===== src/rtl/sram_pkg.sv =====
// Shared types and constants for the asynchronous SRAM controller.
// No logic. Holds the FSM state encoding, the wait-counter width
// and a helper that turns an access length in cycles into a counter preload.
package sram_pkg;

    // The wait counter is 4 bits wide, so access lengths are 1..15 cycles.
    localparam int WAIT_W = 4;

    typedef enum logic [2:0] {
        IDLE,
        SETUP,
        RD_WAIT,
        WR_PULSE,
        WR_HOLD
    } state_t;

    // Counter preload for a phase lasting 'cycles' clocks.
    // The counter counts down to 0, so the last cycle of the phase is the one that sees zero.
    function automatic logic [WAIT_W-1:0] wait_load(input int cycles);
        return WAIT_W'(cycles - 1);
    endfunction

endpackage


===== src/rtl/sram_wait_cnt.sv =====
// Down-counter that times both the read access and the write strobe phases.
// Latency: a load takes effect on the next edge, and zero is a decode of the count register.
// Backpressure: none. The counter decrements only on request and holds at zero instead of wrapping.
module sram_wait_cnt
    import sram_pkg::*;
(
    input  logic              CLK,
    input  logic              RST,
    input  logic              load,
    input  logic [WAIT_W-1:0] load_val,
    input  logic              dec,
    output logic              zero
);

    logic [WAIT_W-1:0] cnt;

    // Load takes priority over decrement; decrementing at zero is a no-op.
    always_ff @(posedge CLK) begin
        if (RST) begin
            cnt <= '0;
        end else if (load) begin
            cnt <= load_val;
        end else if (dec && (cnt != '0)) begin
            cnt <= cnt - 1'b1;
        end
    end

    assign zero = (cnt == '0);

endmodule


===== src/rtl/sram_ctrl.sv =====
// Single-port asynchronous SRAM controller. Every pin is driven from a flop.
// Latency: a read returns rvalid WAIT_RD+2 cycles after accept; a write gives wdone WAIT_WR+3 cycles after accept.
// Backpressure: ready is high only while idle. A req seen while busy is dropped, not queued.
module sram_ctrl
    import sram_pkg::*;
#(
    parameter int ADDR_W  = 16,
    parameter int DATA_W  = 16,   // 8, 16, 24 or 32
    parameter int WAIT_RD = 1,    // 1..15
    parameter int WAIT_WR = 1     // 1..15
) (
    input  logic                CLK,
    input  logic                RST,
    input  logic                req,
    input  logic                we,
    input  logic [ADDR_W-1:0]   addr,
    input  logic [DATA_W-1:0]   wdata,
    input  logic [DATA_W/8-1:0] be,
    output logic                ready,
    output logic                rvalid,
    output logic [DATA_W-1:0]   rdata,
    output logic                wdone,
    output logic [ADDR_W-1:0]   sram_a,
    output logic [DATA_W-1:0]   sram_dq_out,
    output logic                sram_dq_oe,
    input  logic [DATA_W-1:0]   sram_dq_in,
    output logic                CE_n,
    output logic                OE_n,
    output logic                WE_n,
    output logic [DATA_W/8-1:0] BE_n
);

    localparam int                BE_W    = DATA_W / 8;
    localparam logic [WAIT_W-1:0] RD_LOAD = wait_load(WAIT_RD);
    localparam logic [WAIT_W-1:0] WR_LOAD = wait_load(WAIT_WR);

    state_t            state;
    logic              we_q;
    logic [BE_W-1:0]   be_q;

    logic              cnt_load;
    logic [WAIT_W-1:0] cnt_val;
    logic              cnt_dec;
    logic              cnt_zero;

    // The counter is preloaded on the edge that leaves SETUP.
    // The RD_WAIT or WR_PULSE phase then lasts exactly WAIT cycles.
    assign cnt_load = (state == SETUP);
    assign cnt_val  = we_q ? WR_LOAD : RD_LOAD;
    assign cnt_dec  = (state == RD_WAIT) || (state == WR_PULSE);

    sram_wait_cnt u_wait_cnt (
        .CLK      (CLK),
        .RST      (RST),
        .load     (cnt_load),
        .load_val (cnt_val),
        .dec      (cnt_dec),
        .zero     (cnt_zero)
    );

    // ready is a decode of the state flop only, so it never has a path from the host inputs.
    assign ready = (state == IDLE);

    // Transaction FSM. The pin values for the next cycle are computed alongside the state,
    // so every strobe, address and data pin comes straight from a flop.
    always_ff @(posedge CLK) begin
        if (RST) begin
            state       <= IDLE;
            we_q        <= 1'b0;
            be_q        <= '0;
            sram_a      <= '0;
            sram_dq_out <= '0;
            sram_dq_oe  <= 1'b0;
            CE_n        <= 1'b1;
            OE_n        <= 1'b1;
            WE_n        <= 1'b1;
            BE_n        <= '1;
            rvalid      <= 1'b0;
            wdone       <= 1'b0;
            rdata       <= '0;
        end else begin
            rvalid <= 1'b0;
            wdone  <= 1'b0;
            case (state)
                IDLE: begin
                    // Accept: latch the request. Host inputs are not looked at again until the next IDLE.
                    if (req) begin
                        we_q   <= we;
                        be_q   <= be;
                        sram_a <= addr;
                        CE_n   <= 1'b0;
                        if (we) begin
                            sram_dq_out <= wdata;
                            sram_dq_oe  <= 1'b1;
                            BE_n        <= ~be;
                        end else begin
                            OE_n <= 1'b0;
                            BE_n <= '0;
                        end
                        state <= SETUP;
                    end
                end
                SETUP: begin
                    // WE_n drops only if at least one lane is enabled.
                    // An all-zero be still walks through the same phases.
                    if (we_q) begin
                        WE_n  <= ~(|be_q);
                        state <= WR_PULSE;
                    end else begin
                        state <= RD_WAIT;
                    end
                end
                RD_WAIT: begin
                    if (cnt_zero) begin
                        rdata  <= sram_dq_in;
                        rvalid <= 1'b1;
                        CE_n   <= 1'b1;
                        OE_n   <= 1'b1;
                        BE_n   <= '1;
                        state  <= IDLE;
                    end
                end
                WR_PULSE: begin
                    if (cnt_zero) begin
                        WE_n  <= 1'b1;
                        state <= WR_HOLD;
                    end
                end
                WR_HOLD: begin
                    // The address and data were held through this cycle. Release the bus now.
                    CE_n       <= 1'b1;
                    sram_dq_oe <= 1'b0;
                    BE_n       <= '1;
                    wdone      <= 1'b1;
                    state      <= IDLE;
                end
                default: begin
                    CE_n       <= 1'b1;
                    OE_n       <= 1'b1;
                    WE_n       <= 1'b1;
                    BE_n       <= '1;
                    sram_dq_oe <= 1'b0;
                    state      <= IDLE;
                end
            endcase
        end
    end

endmodule


===== config.mk =====
export PLATFORM = ihp-sg13g2
export DESIGN_NAME = sram_ctrl
export DESIGN_NICKNAME = d
export VERILOG_FILES = /design/src/rtl/sram_pkg.sv /design/src/rtl/sram_wait_cnt.sv /design/src/rtl/sram_ctrl.sv
export SDC_FILE = /design/constraint.sdc
export NUM_CORES = 1
export LEC_CHECK = 0
export BUFFER_PORTS_ARGS = -buffer_cell sg13g2_buf_4
export CAP_MARGIN = 0
export CORE_ASPECT_RATIO = 0.9
export CORE_MARGIN = 20
export CORE_UTILIZATION = 45
export CTS_CLUSTER_DIAMETER = 40
export DETAILED_ROUTE_END_ITERATION = 6
export GPL_TIMING_DRIVEN = 0
export HOLD_SLACK_MARGIN = 0.12
export PLACE_DENSITY = 0.8
export SYNTH_ARGS = -nofsm -noshare
export SYNTH_HDL_FRONTEND = slang
export SYNTH_SLANG_ARGS = --single-unit

===== constraint.sdc =====
create_clock -name CLK -period 1.5 [get_ports CLK]
set_input_delay 0.15 -clock CLK [delete_from_list [all_inputs] [get_ports CLK]]
set_output_delay 0.15 -clock CLK [all_outputs]
set_load 0.01 [all_outputs]

======== Word level (Yosys, flattened, before mapping) ========
Cells that the tools add are included.
cells by class
  reduce and logical (&&, ||, !) cells .... 20
  bitwise operators ....................... 7
  equal/unequal tests ..................... 10
  $add $sub $neg .......................... 1
  mux-type cells .......................... 22
operator list
  cell                   number
  $reduce_and A3 Y1      5
  $ne A2 B2 Y1 const B   6
  $pmux W3 S4            1
  $mux W1                10
  $mux W3                3
  $pmux W1 S3            3
  $reduce_or A3 Y1       3
  $reduce_or A2 Y1       4
  $eq A3 B2 Y1 const B   2
  $mux W2                3
  $not A1 Y1             6
  $pmux W2 S3            1
  $logic_not A4 Y1       1
  $reduce_and A2 Y1      2
  $reduce_and A4 Y1      1
  $reduce_bool A4 Y1     1
  $sub A4 B1 Y4 const B  1
  $eq A3 B1 Y1 const B   1
  $eq A3 B3 Y1 const B   1
  $logic_not A3 Y1       1
  $not A2 Y2             1
  $pmux W1 S2            1
  $logic_and A1 B1 Y1    1
  $logic_or A1 B1 Y1     1
word-level totals
  output and inout bits ................... 57
  register bits ........................... 66
  word-level logic and storage cells ...... 74
  input bits .............................. 54

======== Depth between registers and ports, before layout ========
Gate-level depths: netlist of the first run.
  depth after elaboration ................. 4
  gate-level depth with buffers ........... 7
  depth with buffers taken out ............ 4

======== Cells and area by module ========
A second synthesis of the first run with hierarchy kept.
second synthesis, totals
  cell total of the unflattened synthesis .. 318
  area, all modules ....................... 5546.6 µm²
modules (own cells, without submodules)
  module         seq. area each (µm²)  times used  area each (µm²)  cells each
  sram_ctrl      3037.3                1           5100.2           289
  sram_wait_cnt  196.0                 1           446.3            29

======== Worst setup path after synthesis of the first run ========
No wires, ideal clock.
  path type ............................... reg2reg
  start ................................... register state[0]
  end ..................................... register sram_dq_out[10]
  stages on the path, launching flop included .. 8
  slack ................................... 422 ps
  data required time ...................... 1373 ps
  clock period less this slack ............ 1078 ps
  arrival ................................. 951 ps
  library setup time ...................... 127 ps
  path buffers ............................ 3
  cell sequence ........................... dfrbpq_1 > buf_8 > or2_1 > buf_4 > nor4_2 > buf_8 > nand2_2 > a21oi_2
on the way
  cells in the longest elaborated chain, start to end .. 2
RTL lines
  what                                RTL line          source
  from (decl)                         sram_ctrl.sv:37   state_t state;
  from (signal assigned)              sram_ctrl.sv:68   state <= IDLE;
  from (signal assigned)              sram_ctrl.sv:100  state <= SETUP;
  from (signal assigned)              sram_ctrl.sv:108  state <= WR_PULSE;
  $logic_not A3 Y1                    sram_ctrl.sv:84   case (state)
  $reduce_and A3 Y1 (no source line)  -
  to (signal assigned)                sram_ctrl.sv:93   sram_dq_out <= wdata;
  to (decl)                           sram_ctrl.sv:24   output logic [DATA_W-1:0] sram_dq_out,
Every way passes these cells.
A chain may end at the register's enable or synchronous reset.

======== Final worst setup path of the first run ========
  start ................................... register u_wait_cnt.cnt[0]
  end ..................................... register rdata[4]
on the way
  cells in the longest elaborated chain, start to end .. 2
RTL lines
  what                                RTL line             source
  from (decl)                         sram_wait_cnt.sv:15  logic [WAIT_W-1:0] cnt;
  from (signal assigned)              sram_wait_cnt.sv:22  cnt <= load_val;
  from (signal assigned)              sram_wait_cnt.sv:24  cnt <= cnt - 1'b1;
  $logic_not A4 Y1                    sram_wait_cnt.sv:28  assign zero = (cnt == '0);
  $reduce_and A2 Y1 (no source line)  -
  to (signal assigned)                sram_ctrl.sv:115     rdata <= sram_dq_in;
  to (decl)                           sram_ctrl.sv:21      output logic [DATA_W-1:0] rdata,
Every way passes these cells.

==> results of run 1 <==
[state kept, by name, indices dropped and copies added (netlist names), 2 cells and up]
signal          flops
BE_n                2
be_q                2
rdata              16
sram_a             16
sram_dq_out        16
state               3
u_wait_cnt.cnt      4
[metal layers]
metal	vias to the layer above	global-route usage	wire length, µm
Metal1	1536	-	-
Metal2	1343	0.237	7700
Metal3	62	0.122	5630
Metal4	0	0.00471	381
Metal5	-	0	0
[cell families (layout without fill, tap and decap cells)]
logic type / count (synthesis) / in the layout / synth area share
simple gates: 142 / 142 / 0.218
compound gates: 70 / 70 / 0.131
flops: 66 / 66 / 0.603
other cells: 1 / 66 / 0.00135
buf+inv: 27 / 238 / 0.0433
mux: 1 / 1 / 0.00338
[cell type report]
| type | count | share of cell area |
|---|---|---|
| Timing Repair Buffer | 180 | 0.291 |
| Clock inverter | 14 | 0.00856 |
| Multi-Input combinational cell | 213 | 0.213 |
| Buffer | 19 | 0.0212 |
| Clock buffer | 17 | 0.0440 |
| Sequential cell | 66 | 0.363 |
| Tie cell | 66 | 0.0538 |
| Inverter | 8 | 0.00489 |
[cell usage in the layout, fill, tap and decap left out, drive strengths merged]
| master | n |
|---|---|
| and2 | 1 |
| buf | 163 |
| inv | 22 |
| o21ai | 8 |
| nor3 | 9 |
| a21oi | 58 |
| dlygate4sd3 | 53 |
| tiehi | 66 |
| nand4 | 1 |
| nor2 | 14 |
| a221oi | 1 |
| a21o | 1 |
| mux2 | 1 |
| nor2b | 5 |
| nand2 | 85 |
| nand3b | 1 |
| dfrbpq | 66 |
| or2 | 3 |
| or4 | 1 |
| nor4 | 1 |
| nand3 | 2 |
| nand2b | 19 |
| a22oi | 2 |
[worst min-delay path by stage]
stage / from / end / slack [ps] / cells past startpoint
5_1_grt: sram_a[10] / sram_a[10] / 320 / 2
3_3_place_gp: BE_n[0] / BE_n[0] / 280 / 2
2_1_floorplan: wdata[10] / sram_dq_out[10] / 250 / 2
6_report: BE_n[0] / BE_n[0] / 290 / 2
3_5_place_dp: BE_n[0] / BE_n[0] / 290 / 2
4_1_cts: BE_n[0] / BE_n[0] / 300 / 2
[metrics by stage]
| step | std cells | worst slack [ps] | hold slack (ps) |
|---|---|---|---|
| after floorplan | 372 | 422 | 249 |
| after global placement | 482 | 292 | 277 |
| after detailed placement | 498 | -147 | 290 |
| after CTS | 583 | 40.9 | 299 |
| after global routing | 583 | 18.6 | 318 |
| final | 583 | 122 | 294 |
[power by group]
group / internal (mW) / switching [mW]
Combinational: 0.428 / 0.360
Sequential: 2.56 / 0.0554
Clock: 0.831 / 0.513
[repair_timing]
item,CTS,global route
setup buffers,1,0
pin swaps,1,0
endpoints found under the setup margin,8,8
hold buffers,53,0
endpoints found under the hold margin,64,0
gates resized for setup,0,3
[worst register-to-register path, stage by stage, from the launching register on]
cell and delay, ps:
dfrbpq_1 220, or4_1 300, nor3_2 200, buf_1 160, buf_1 170, nand2b_1 110, a21oi_1 90
==> flow_summary.yaml, run 1 <==
timing:
  slew_viol_final: 0
  worst_pin_slew_ps: 245
  slew_headroom: 0.902
  drv_fanout: 1
  rsz0062_at_grt: "false"
  setup_viol: 0
  fin_crit_sh: 0.919
  tns_ps: 0
  clock.fmax_ghz: 0.726
  clock-skew-final_ps: 3.94
  period_needed_ps: 1380
  finalHoldViolations: 0
setup_path:
  critPathBufInv: 2
  critPathKind: "reg2reg"
  arrival_ps: 1580
  worstReg2RegStart: "u_wait_cnt.cnt[0]"
  crit_top_cell: "buf_1"
  setup.worst_path.start: "u_wait_cnt.cnt[0]"
  r2r_setup_slack_ps: 120
  cp.depth: 6
  startpoint_type: "register"
  cp_top_family: "simple AND/OR/NAND/NOR gates"
  reg2reg_depth: 6
  cp_slowest_cell: "or4_1"
  worstSetupEndpoint: "rdata[4]"
  r2r_end: "rdata[4]"
  path_cells: "or4_1 > nor3_2 > buf_1 > buf_1 > nand2b_1 > a21oi_1"
  cpPeakStageDelay_ps: 300
  worstPathRequired_ps: 1700
  end_kind: "register"
  path_max_fanout: 8
drt:
  drt-total-wl_um: 13700
  drtIter0Drc: 143
  drt-vias-per-instance: 5.04
  dr.pass1.iters: 4
  post_drt_wl_per_cell_um: 23.5
  vias: 2941
  drc_errors: 0
  ant_nets: 0
yosys:
  ys.warnings.count: 1
  ys.flop_type: "dfrbpq_1"
  yosysMostFrequentCell: "nand2_1"
  avgSynthCellArea_um2: 17.5
  yosysTopAreaCell: "dfrbpq_1"
  yosysUniqueCellTypes: 28
  ys_seq_area_frac: 0.603
  synthTopCellsByCount: "nand2_1, dfrbpq_1, a21oi_1"
  synth_top_cell_area_share: 0.603
  postSynthCellCount: 307
  synth_area_um2: 5370
  synth-seq-cells: 66
  synth.top_cells.by_area: "dfrbpq_1, nand2_1, a21oi_1, nand2b_1, a21oi_2"
floorplan:
  tap_cells: 0
  die_w_um: 155
  dieHeight_um: 144
  start_util: 0.476
  num_rows: 26
  die-area_um2: 22300
  placeableCoreArea_um2: 11300
  ios: 111
power:
  power_density_nw_per_um2: 534
  leakagePower_nw: 239
  peakVddDrop_v: 0.00598
  finalPower_mw: 4.75
grt:
  grt_pass1_vias: 3036
  grt_overflow: 0
  grt_pass1_wl_um: 20700
  grt_start_max_net_pins: 17
  grt_usage: 0.0867
  antenna_found_initial: 0
placed_design:
  dp_hpwl_um: 10100
  portBuffers: 110
  postPlaceCellArea_um2: 7550
  place_congestion: 0.563
finish:
  final_core_util: 0.789
  nets: 625
  drive_gt1_frac: 0.269
  area_growth_pct: 65.8
  final_cell_area_um2: 8900
  fill_cells: 423
  seq_area_um2: 3230
  antennaDiodeCount: 0
  multiInputGateArea_um2: 1900
run_status:
  outcome: "finished, violations left"
  violations: "fanout limit"
cts:
  numCtsBuffers: 17
  cts_tree: "done"
  cts-root-buf: "buf_4"
  cts_sinks: 66
  clkTransAtPathRegs_ps: 30
  clk_path_buf_depth: 2
  h-tree-depth: 4
  clk_latency_ps: 330
hold_path:
  hp-class: "reg2reg"
run:
  maxCapViolCount: 0
Power figures use the tool's default switching activity.
==> run 2: changes to the inputs <==
Settings changed: SYNTH_HIERARCHICAL set to 1.
==> run 2 against run 1 <==
- the flow still finishes with violations (fanout limit)
- synthesized cell count up 3.6%
- synthesized area is 3.4% higher
- clock skew shrank 2.2 ps
- non-clock buffer count up 11
- count of clock-buffer cells in the layout unchanged
- cell count grew 3.9%
- cell area is 3.3% higher
- sequential share of layout area down 1.1 points
- via count grew 0.27%
- global-route usage fell by 0.42 points
- die area increased by 2.5%
- critical endpoint is now sram_a[14]
==> flow_summary.yaml, run 2 <==
yosys:
  yosys.area_share.xor_xnor: 0
  yosysTopAreaCell: "dfrbpq_1"
  ys.flop_type: "dfrbpq_1"
  ys_seq_area_frac: 0.583
  synth_compound_area_frac: 0.119
  ys.warnings.count: 4
  synth.area.mux_share: 0.0105
  synth_comb_area_leader: "simple AND/OR/NAND/NOR gates"
  synth-seq-cells: 66
  avgSynthCellArea_um2: 17.4
  yosysUniqueCellTypes: 32
  yosysMostFrequentCell: "nand2_1"
  synth_top_cell_area_share: 0.583
  synthTopCellsByCount: "nand2_1, dfrbpq_1, a21oi_1"
  postSynthCellCount: 318
  synth.top_cells.by_area: "dfrbpq_1, nand2_1, a21oi_1, nand2b_1, a21oi_2"
  synth_area_um2: 5550
  yosys.area_share.simple: 0.236
power:
  p_clk_frac: 0.227
  leakagePower_nw: 251
  peakVddDrop_v: 0.00853
  finalPower_mw: 5.95
  seqPwrFrac: 0.498
  power.internal_mw: 4.53
  power_density_nw_per_um2: 648
  swShare: 0.240
  p_switching_mw: 1.43
  comb_power_share: 0.275
grt:
  grt_overflow: 0
  grt_pass1_vias: 3069
  antenna_found_initial: 0
  grt_start_max_net_pins: 17
  grt_usage: 0.0825
  grt_pass1_wl_um: 21100
timing:
  worst_pin_slew_ps: 251
  slew_headroom: 0.900
  period_needed_ps: 1380
  fin_crit_sh: 0.919
  clock.fmax_ghz: 0.726
  slew_viol_final: 0
  setup_viol: 0
  drv_fanout: 1
  hold_ws_ps: 300
  clock-skew-final_ps: 1.77
  finalHoldViolations: 0
  rsz0062_at_grt: "false"
run:
  maxCapViolCount: 0
finish:
  final_cell_mix: "buf_4, nand2_1, dfrbpq_1, tiehi, dlygate4sd3_1"
  area_growth_pct: 65.7
  instances_no_fill: 606
  antennaDiodeCount: 0
  nets: 648
  reg_top3: "rdata: 16 flops, sram_a: 16 flops, sram_dq_out: 16 flops"
  final_core_util: 0.772
  drive_gt1_frac: 0.274
  fill_cells: 505
  layout_commonest_cell: "buf_4"
run_status:
  violations: "fanout limit"
  outcome: "finished, violations left"
placed_design:
  dp_cells: 514
  place_congestion: 0.560
  dp_hpwl_um: 9850
  portBuffers: 110
floorplan:
  dieHeight_um: 145
  placeableCoreArea_um2: 11900
  die-area_um2: 22800
  tap_cells: 0
  num_rows: 27
  start_util: 0.466
  die_w_um: 157
  ios: 111
cts:
  numCtsBuffers: 17
  cts_sinks: 66
  clk_path_buf_depth: 2
  cts-root-buf: "buf_4"
  clk_latency_ps: 330
  cts_tree: "done"
  clkTransAtPathRegs_ps: 30
  h-tree-depth: 4
setup_path:
  worstPathRequired_ps: 1700
  path_max_fanout: 8
  reg2reg_depth: 10
  path_cells: "buf_8 > buf_1 > nor3_2 > and2_1 > buf_2 > buf_2 > buf_2 > buf_2 > nand2_1 > a21oi_1"
  cpPeakStageDelay_ps: 180
  cp_slowest_cell: "dfrbpq_1"
  setup.worst_path.start: "state[1]"
  crit_top_cell: "buf_2"
  startpoint_type: "register"
  critPathKind: "reg2reg"
  r2r_setup_slack_ps: 120
  arrival_ps: 1580
  worstReg2RegStart: "state[1]"
  end_kind: "register"
  worstSetupEndpoint: "sram_a[14]"
  r2r_end: "sram_a[14]"
drt:
  post_drt_wl_per_cell_um: 22.3
  drt-vias-per-instance: 4.87
  vias: 2949
  drt-total-wl_um: 13500
  drtIter0Drc: 156
  ant_nets: 0
  drc_errors: 0
  dr.pass1.iters: 4
hold_path:
  hp-class: "reg2reg"
[run 2: logic make-up after synthesis]
family                 Yosys count
AND/OR/NAND/NOR                154
flip-flops                      66
AO/OA/AOI/OAI                   65
buffers and inverters           27
multiplexers                     3
other                            3
[run 2: power groups by stage]
| stage | Clock [mW] | Sequential (mW) | Combinational (mW) |
|---|---|---|---|
| 2_1_floorplan | 0 | 3.00 | 0.790 |
| 3_3_place_gp | 0 | 2.97 | 1.39 |
| 3_5_place_dp | 0 | 2.99 | 1.47 |
| 4_1_cts | 1.38 | 2.96 | 1.58 |
| 5_1_grt | 1.46 | 2.99 | 1.79 |
| 6_report | 1.35 | 2.96 | 1.64 |
[run 2: critical path: cells and delay by family (launching register included)]
kind                   cells  cell delay [ps]
buffers and inverters      6              650
flip-flops                 1              180
AND/OR/NAND/NOR            3              350
AO/OA/AOI/OAI              1               70
[run 2: cell type report]
class,instances,area [µm²],area share
plain buffers,20,225,0.0245
repair buffers,190,2690,0.292
tie cells,70,508,0.0553
flip-flops and latches,66,3230,0.352
clock buffers,17,392,0.0427
clock inverters,14,76.2,0.00829
inverters,7,38.1,0.00415
multi-input cells,222,2030,0.221
[run 2: worst min-delay path by stage]
stage / from / to / cells past startpoint / slack, ps
final: rdata[15] / rdata[15] / 2 / 300
after global routing: be_q[0] / be_q[0] / 2 / 310
after floorplan: RST / u_wait_cnt/cnt[0] / 1 / 210
after global placement: be_q[0] / be_q[0] / 2 / 290
after CTS: be_q[0] / be_q[0] / 2 / 300
after detailed placement: be_q[0] / be_q[0] / 2 / 290
[run 2: through the flow]
| stage | area [µm²] | setup slack, ps | setup TNS [ps] |
|---|---|---|---|
| 6_report | 9190 | 122 | 0 |
| 5_1_grt | 9190 | 18.6 | 0 |
| 4_1_cts | 9130 | 60.6 | 0 |
| 3_5_place_dp | 7770 | -80.4 | -698 |
| 3_3_place_gp | 7630 | 110 | 0 |
| 2_1_floorplan | 6030 | 383 | 0 |
[run 2: per-layer routing]
layer | part of all wire | vias to the layer above | global-route usage | routed length, µm
Metal2 | 0.54 | 1312 | 0.208 | 7290
Metal4 | 0.012 | 0 | 0 | 165
Metal1 | - | 1600 | - | -
Metal5 | 0 | - | 0 | 0
Metal3 | 0.45 | 37 | 0.130 | 6050
[run 2: repair_timing]
item                                   in CTS  in global routing
hold buffers                               54                  0
setup buffers                               2                  5
setup endpoints to repair                  16                 25
resized for setup                           1                  1
endpoints found under the hold margin      58                  0
pin swaps                                   2                  2
==> run 3: changes to the inputs <==
Settings changed: CELL_PAD_IN_SITES_DETAIL_PLACEMENT set to 0, CELL_PAD_IN_SITES_GLOBAL_PLACEMENT set to 1, CORE_UTILIZATION 45 to 40, PLACE_DENSITY 0.8 to 0.89.
==> run 3 against run 2 <==
- the run still ends with fanout limit unresolved
- critical path depth fell by 2
- via count is 2.3% lower
- first-iteration DRC count down 29%
- cell area decreased by 0.32%
- sequential share of layout area up 0.11 points
- clock power is essentially flat
- critical path type unchanged
==> flow_summary.yaml, run 3 (synthesis gave the netlist of run 2 again) <==
placed_design:
  dp_hpwl_um: 10100
  postPlaceCellArea_um2: 7770
  portBuffers: 110
  place_ws_ps: -119
  place_congestion: 0.571
timing:
  fin_ws_ps: 105
  slew_viol_final: 0
  clock-skew-final_ps: 2.47
  clock.fmax_ghz: 0.717
  worst_pin_slew_ps: 254
  finalHoldViolations: 0
  setup_viol: 0
  drv_fanout: 1
  fin_crit_sh: 0.930
  period_needed_ps: 1400
  rsz0062_at_grt: "false"
  slew_headroom: 0.899
floorplan:
  num_rows: 28
  dieHeight_um: 152
  ios: 111
  placeableCoreArea_um2: 13100
  die-area_um2: 24900
  die_w_um: 164
  tap_cells: 0
  start_util: 0.423
power:
  power_density_nw_per_um2: 650
  leakagePower_nw: 327
  peakVddDrop_v: 0.0153
setup_path:
  reg2reg_depth: 8
  cpPeakStageDelay_ps: 240
  critPathKind: "reg2reg"
  path_max_fanout: 8
  cp_slowest_cell: "nor4_2"
  worstPathRequired_ps: 1700
  startpoint_type: "register"
  arrival_ps: 1600
  end_kind: "register"
  path_cells: "nor4_2 > buf_1 > nand4_1 > buf_1 > buf_1 > buf_1 > nand2_1 > a21oi_1"
  crit_top_cell: "buf_1"
finish:
  nets: 647
  reg_top3: "rdata: 16 flops, sram_a: 16 flops, sram_dq_out: 16 flops"
  layout_commonest_cell: "buf_4"
  antennaDiodeCount: 0
  final_cell_area_um2: 9160
  area_growth_pct: 65.1
  drive_gt1_frac: 0.276
  final_cell_mix: "buf_4, nand2_1, dfrbpq_1, tiehi, dlygate4sd3_1"
grt:
  grt_overflow: 0
  grt_usage: 0.0755
  grt_start_max_net_pins: 17
  antenna_found_initial: 0
  grt_pass1_vias: 3081
  grt_pass1_wl_um: 21200
cts:
  cts_sinks: 66
  clk_latency_ps: 330
  numCtsBuffers: 17
  clkTransAtPathRegs_ps: 30
  cts-root-buf: "buf_4"
  h-tree-depth: 4
  cts_tree: "done"
  clk_path_buf_depth: 2
drt:
  drtIter0Drc: 111
  drt-vias-per-instance: 4.76
  vias: 2880
  post_drt_wl_per_cell_um: 22.9
  drt-total-wl_um: 13800
  dr.pass1.iters: 4
  drc_errors: 0
  ant_nets: 0
run:
  maxCapViolCount: 0
hold_path:
  worst_hold_path.num_cells: 4
  hp-class: "in2reg"
run_status:
  outcome: "finished, violations left"
  violations: "fanout limit"
run 3: cell type report:
class	instances	area, µm²
inverter	7	38.1
clock buffer	17	392
multi-input combinational	222	2030
buffer	20	225
tie	70	508
fill	607	3950
clock inverter	14	76.2
timing repair buffer	189	2660
sequential	66	3230
run 3: worst max-delay path, delay by kind of cell (launching register included):
kind | cells | cell delay [ps]
flops | 1 | 210
compound gates | 1 | 70
simple gates | 3 | 420
buf+inv | 4 | 570
run 3: per-layer routing:
| metal | global-route usage | routed length, µm | up-vias |
|---|---|---|---|
| Metal1 | - | - | 1592 |
| Metal2 | 0.186 | 7450 | 1264 |
| Metal3 | 0.122 | 6270 | 24 |
| Metal4 | 0 | 128 | 0 |
| Metal5 | 0 | 0 | - |
run 3: timing repair:
action	in CTS	in global routing
gates cloned	0	0
endpoints found under the setup margin	16	25
setup buffers	2	5
resized for setup	1	2
hold buffers	53	0
hold endpoints to repair	57	0
pin swaps	2	3
run 3: power breakdown:
group          switching (mW)  internal (mW)
clock                   0.518          0.830
sequential              0.146           2.82
combinational           0.768          0.868
total                    1.43           4.52
run 3: final timing paths:
check | endpoint | start | slack [ps]
max | rdata[1] | u_wait_cnt/cnt[0] | 100
min | OE_n | req | 130
max reg2reg | rdata[1] | u_wait_cnt/cnt[0] | 100
min reg2reg | rdata[4] | rdata[4] | 300
run 3: through the flow:
stage / utilization / hold WS (ps) / setup TNS, ps / cells / power [mW]
3_5_place_dp: 0.593 / 292 / -1360 / 514 / 4.47
5_1_grt: 0.699 / 142 / 0 / 605 / 6.23
4_1_cts: 0.696 / 121 / 0 / 600 / 5.94
6_report: 0.699 / 126 / 0 / 605 / 5.95
3_3_place_gp: 0.582 / 288 / 0 / 495 / 4.39
2_1_floorplan: - / 206 / 0 / 385 / 3.79
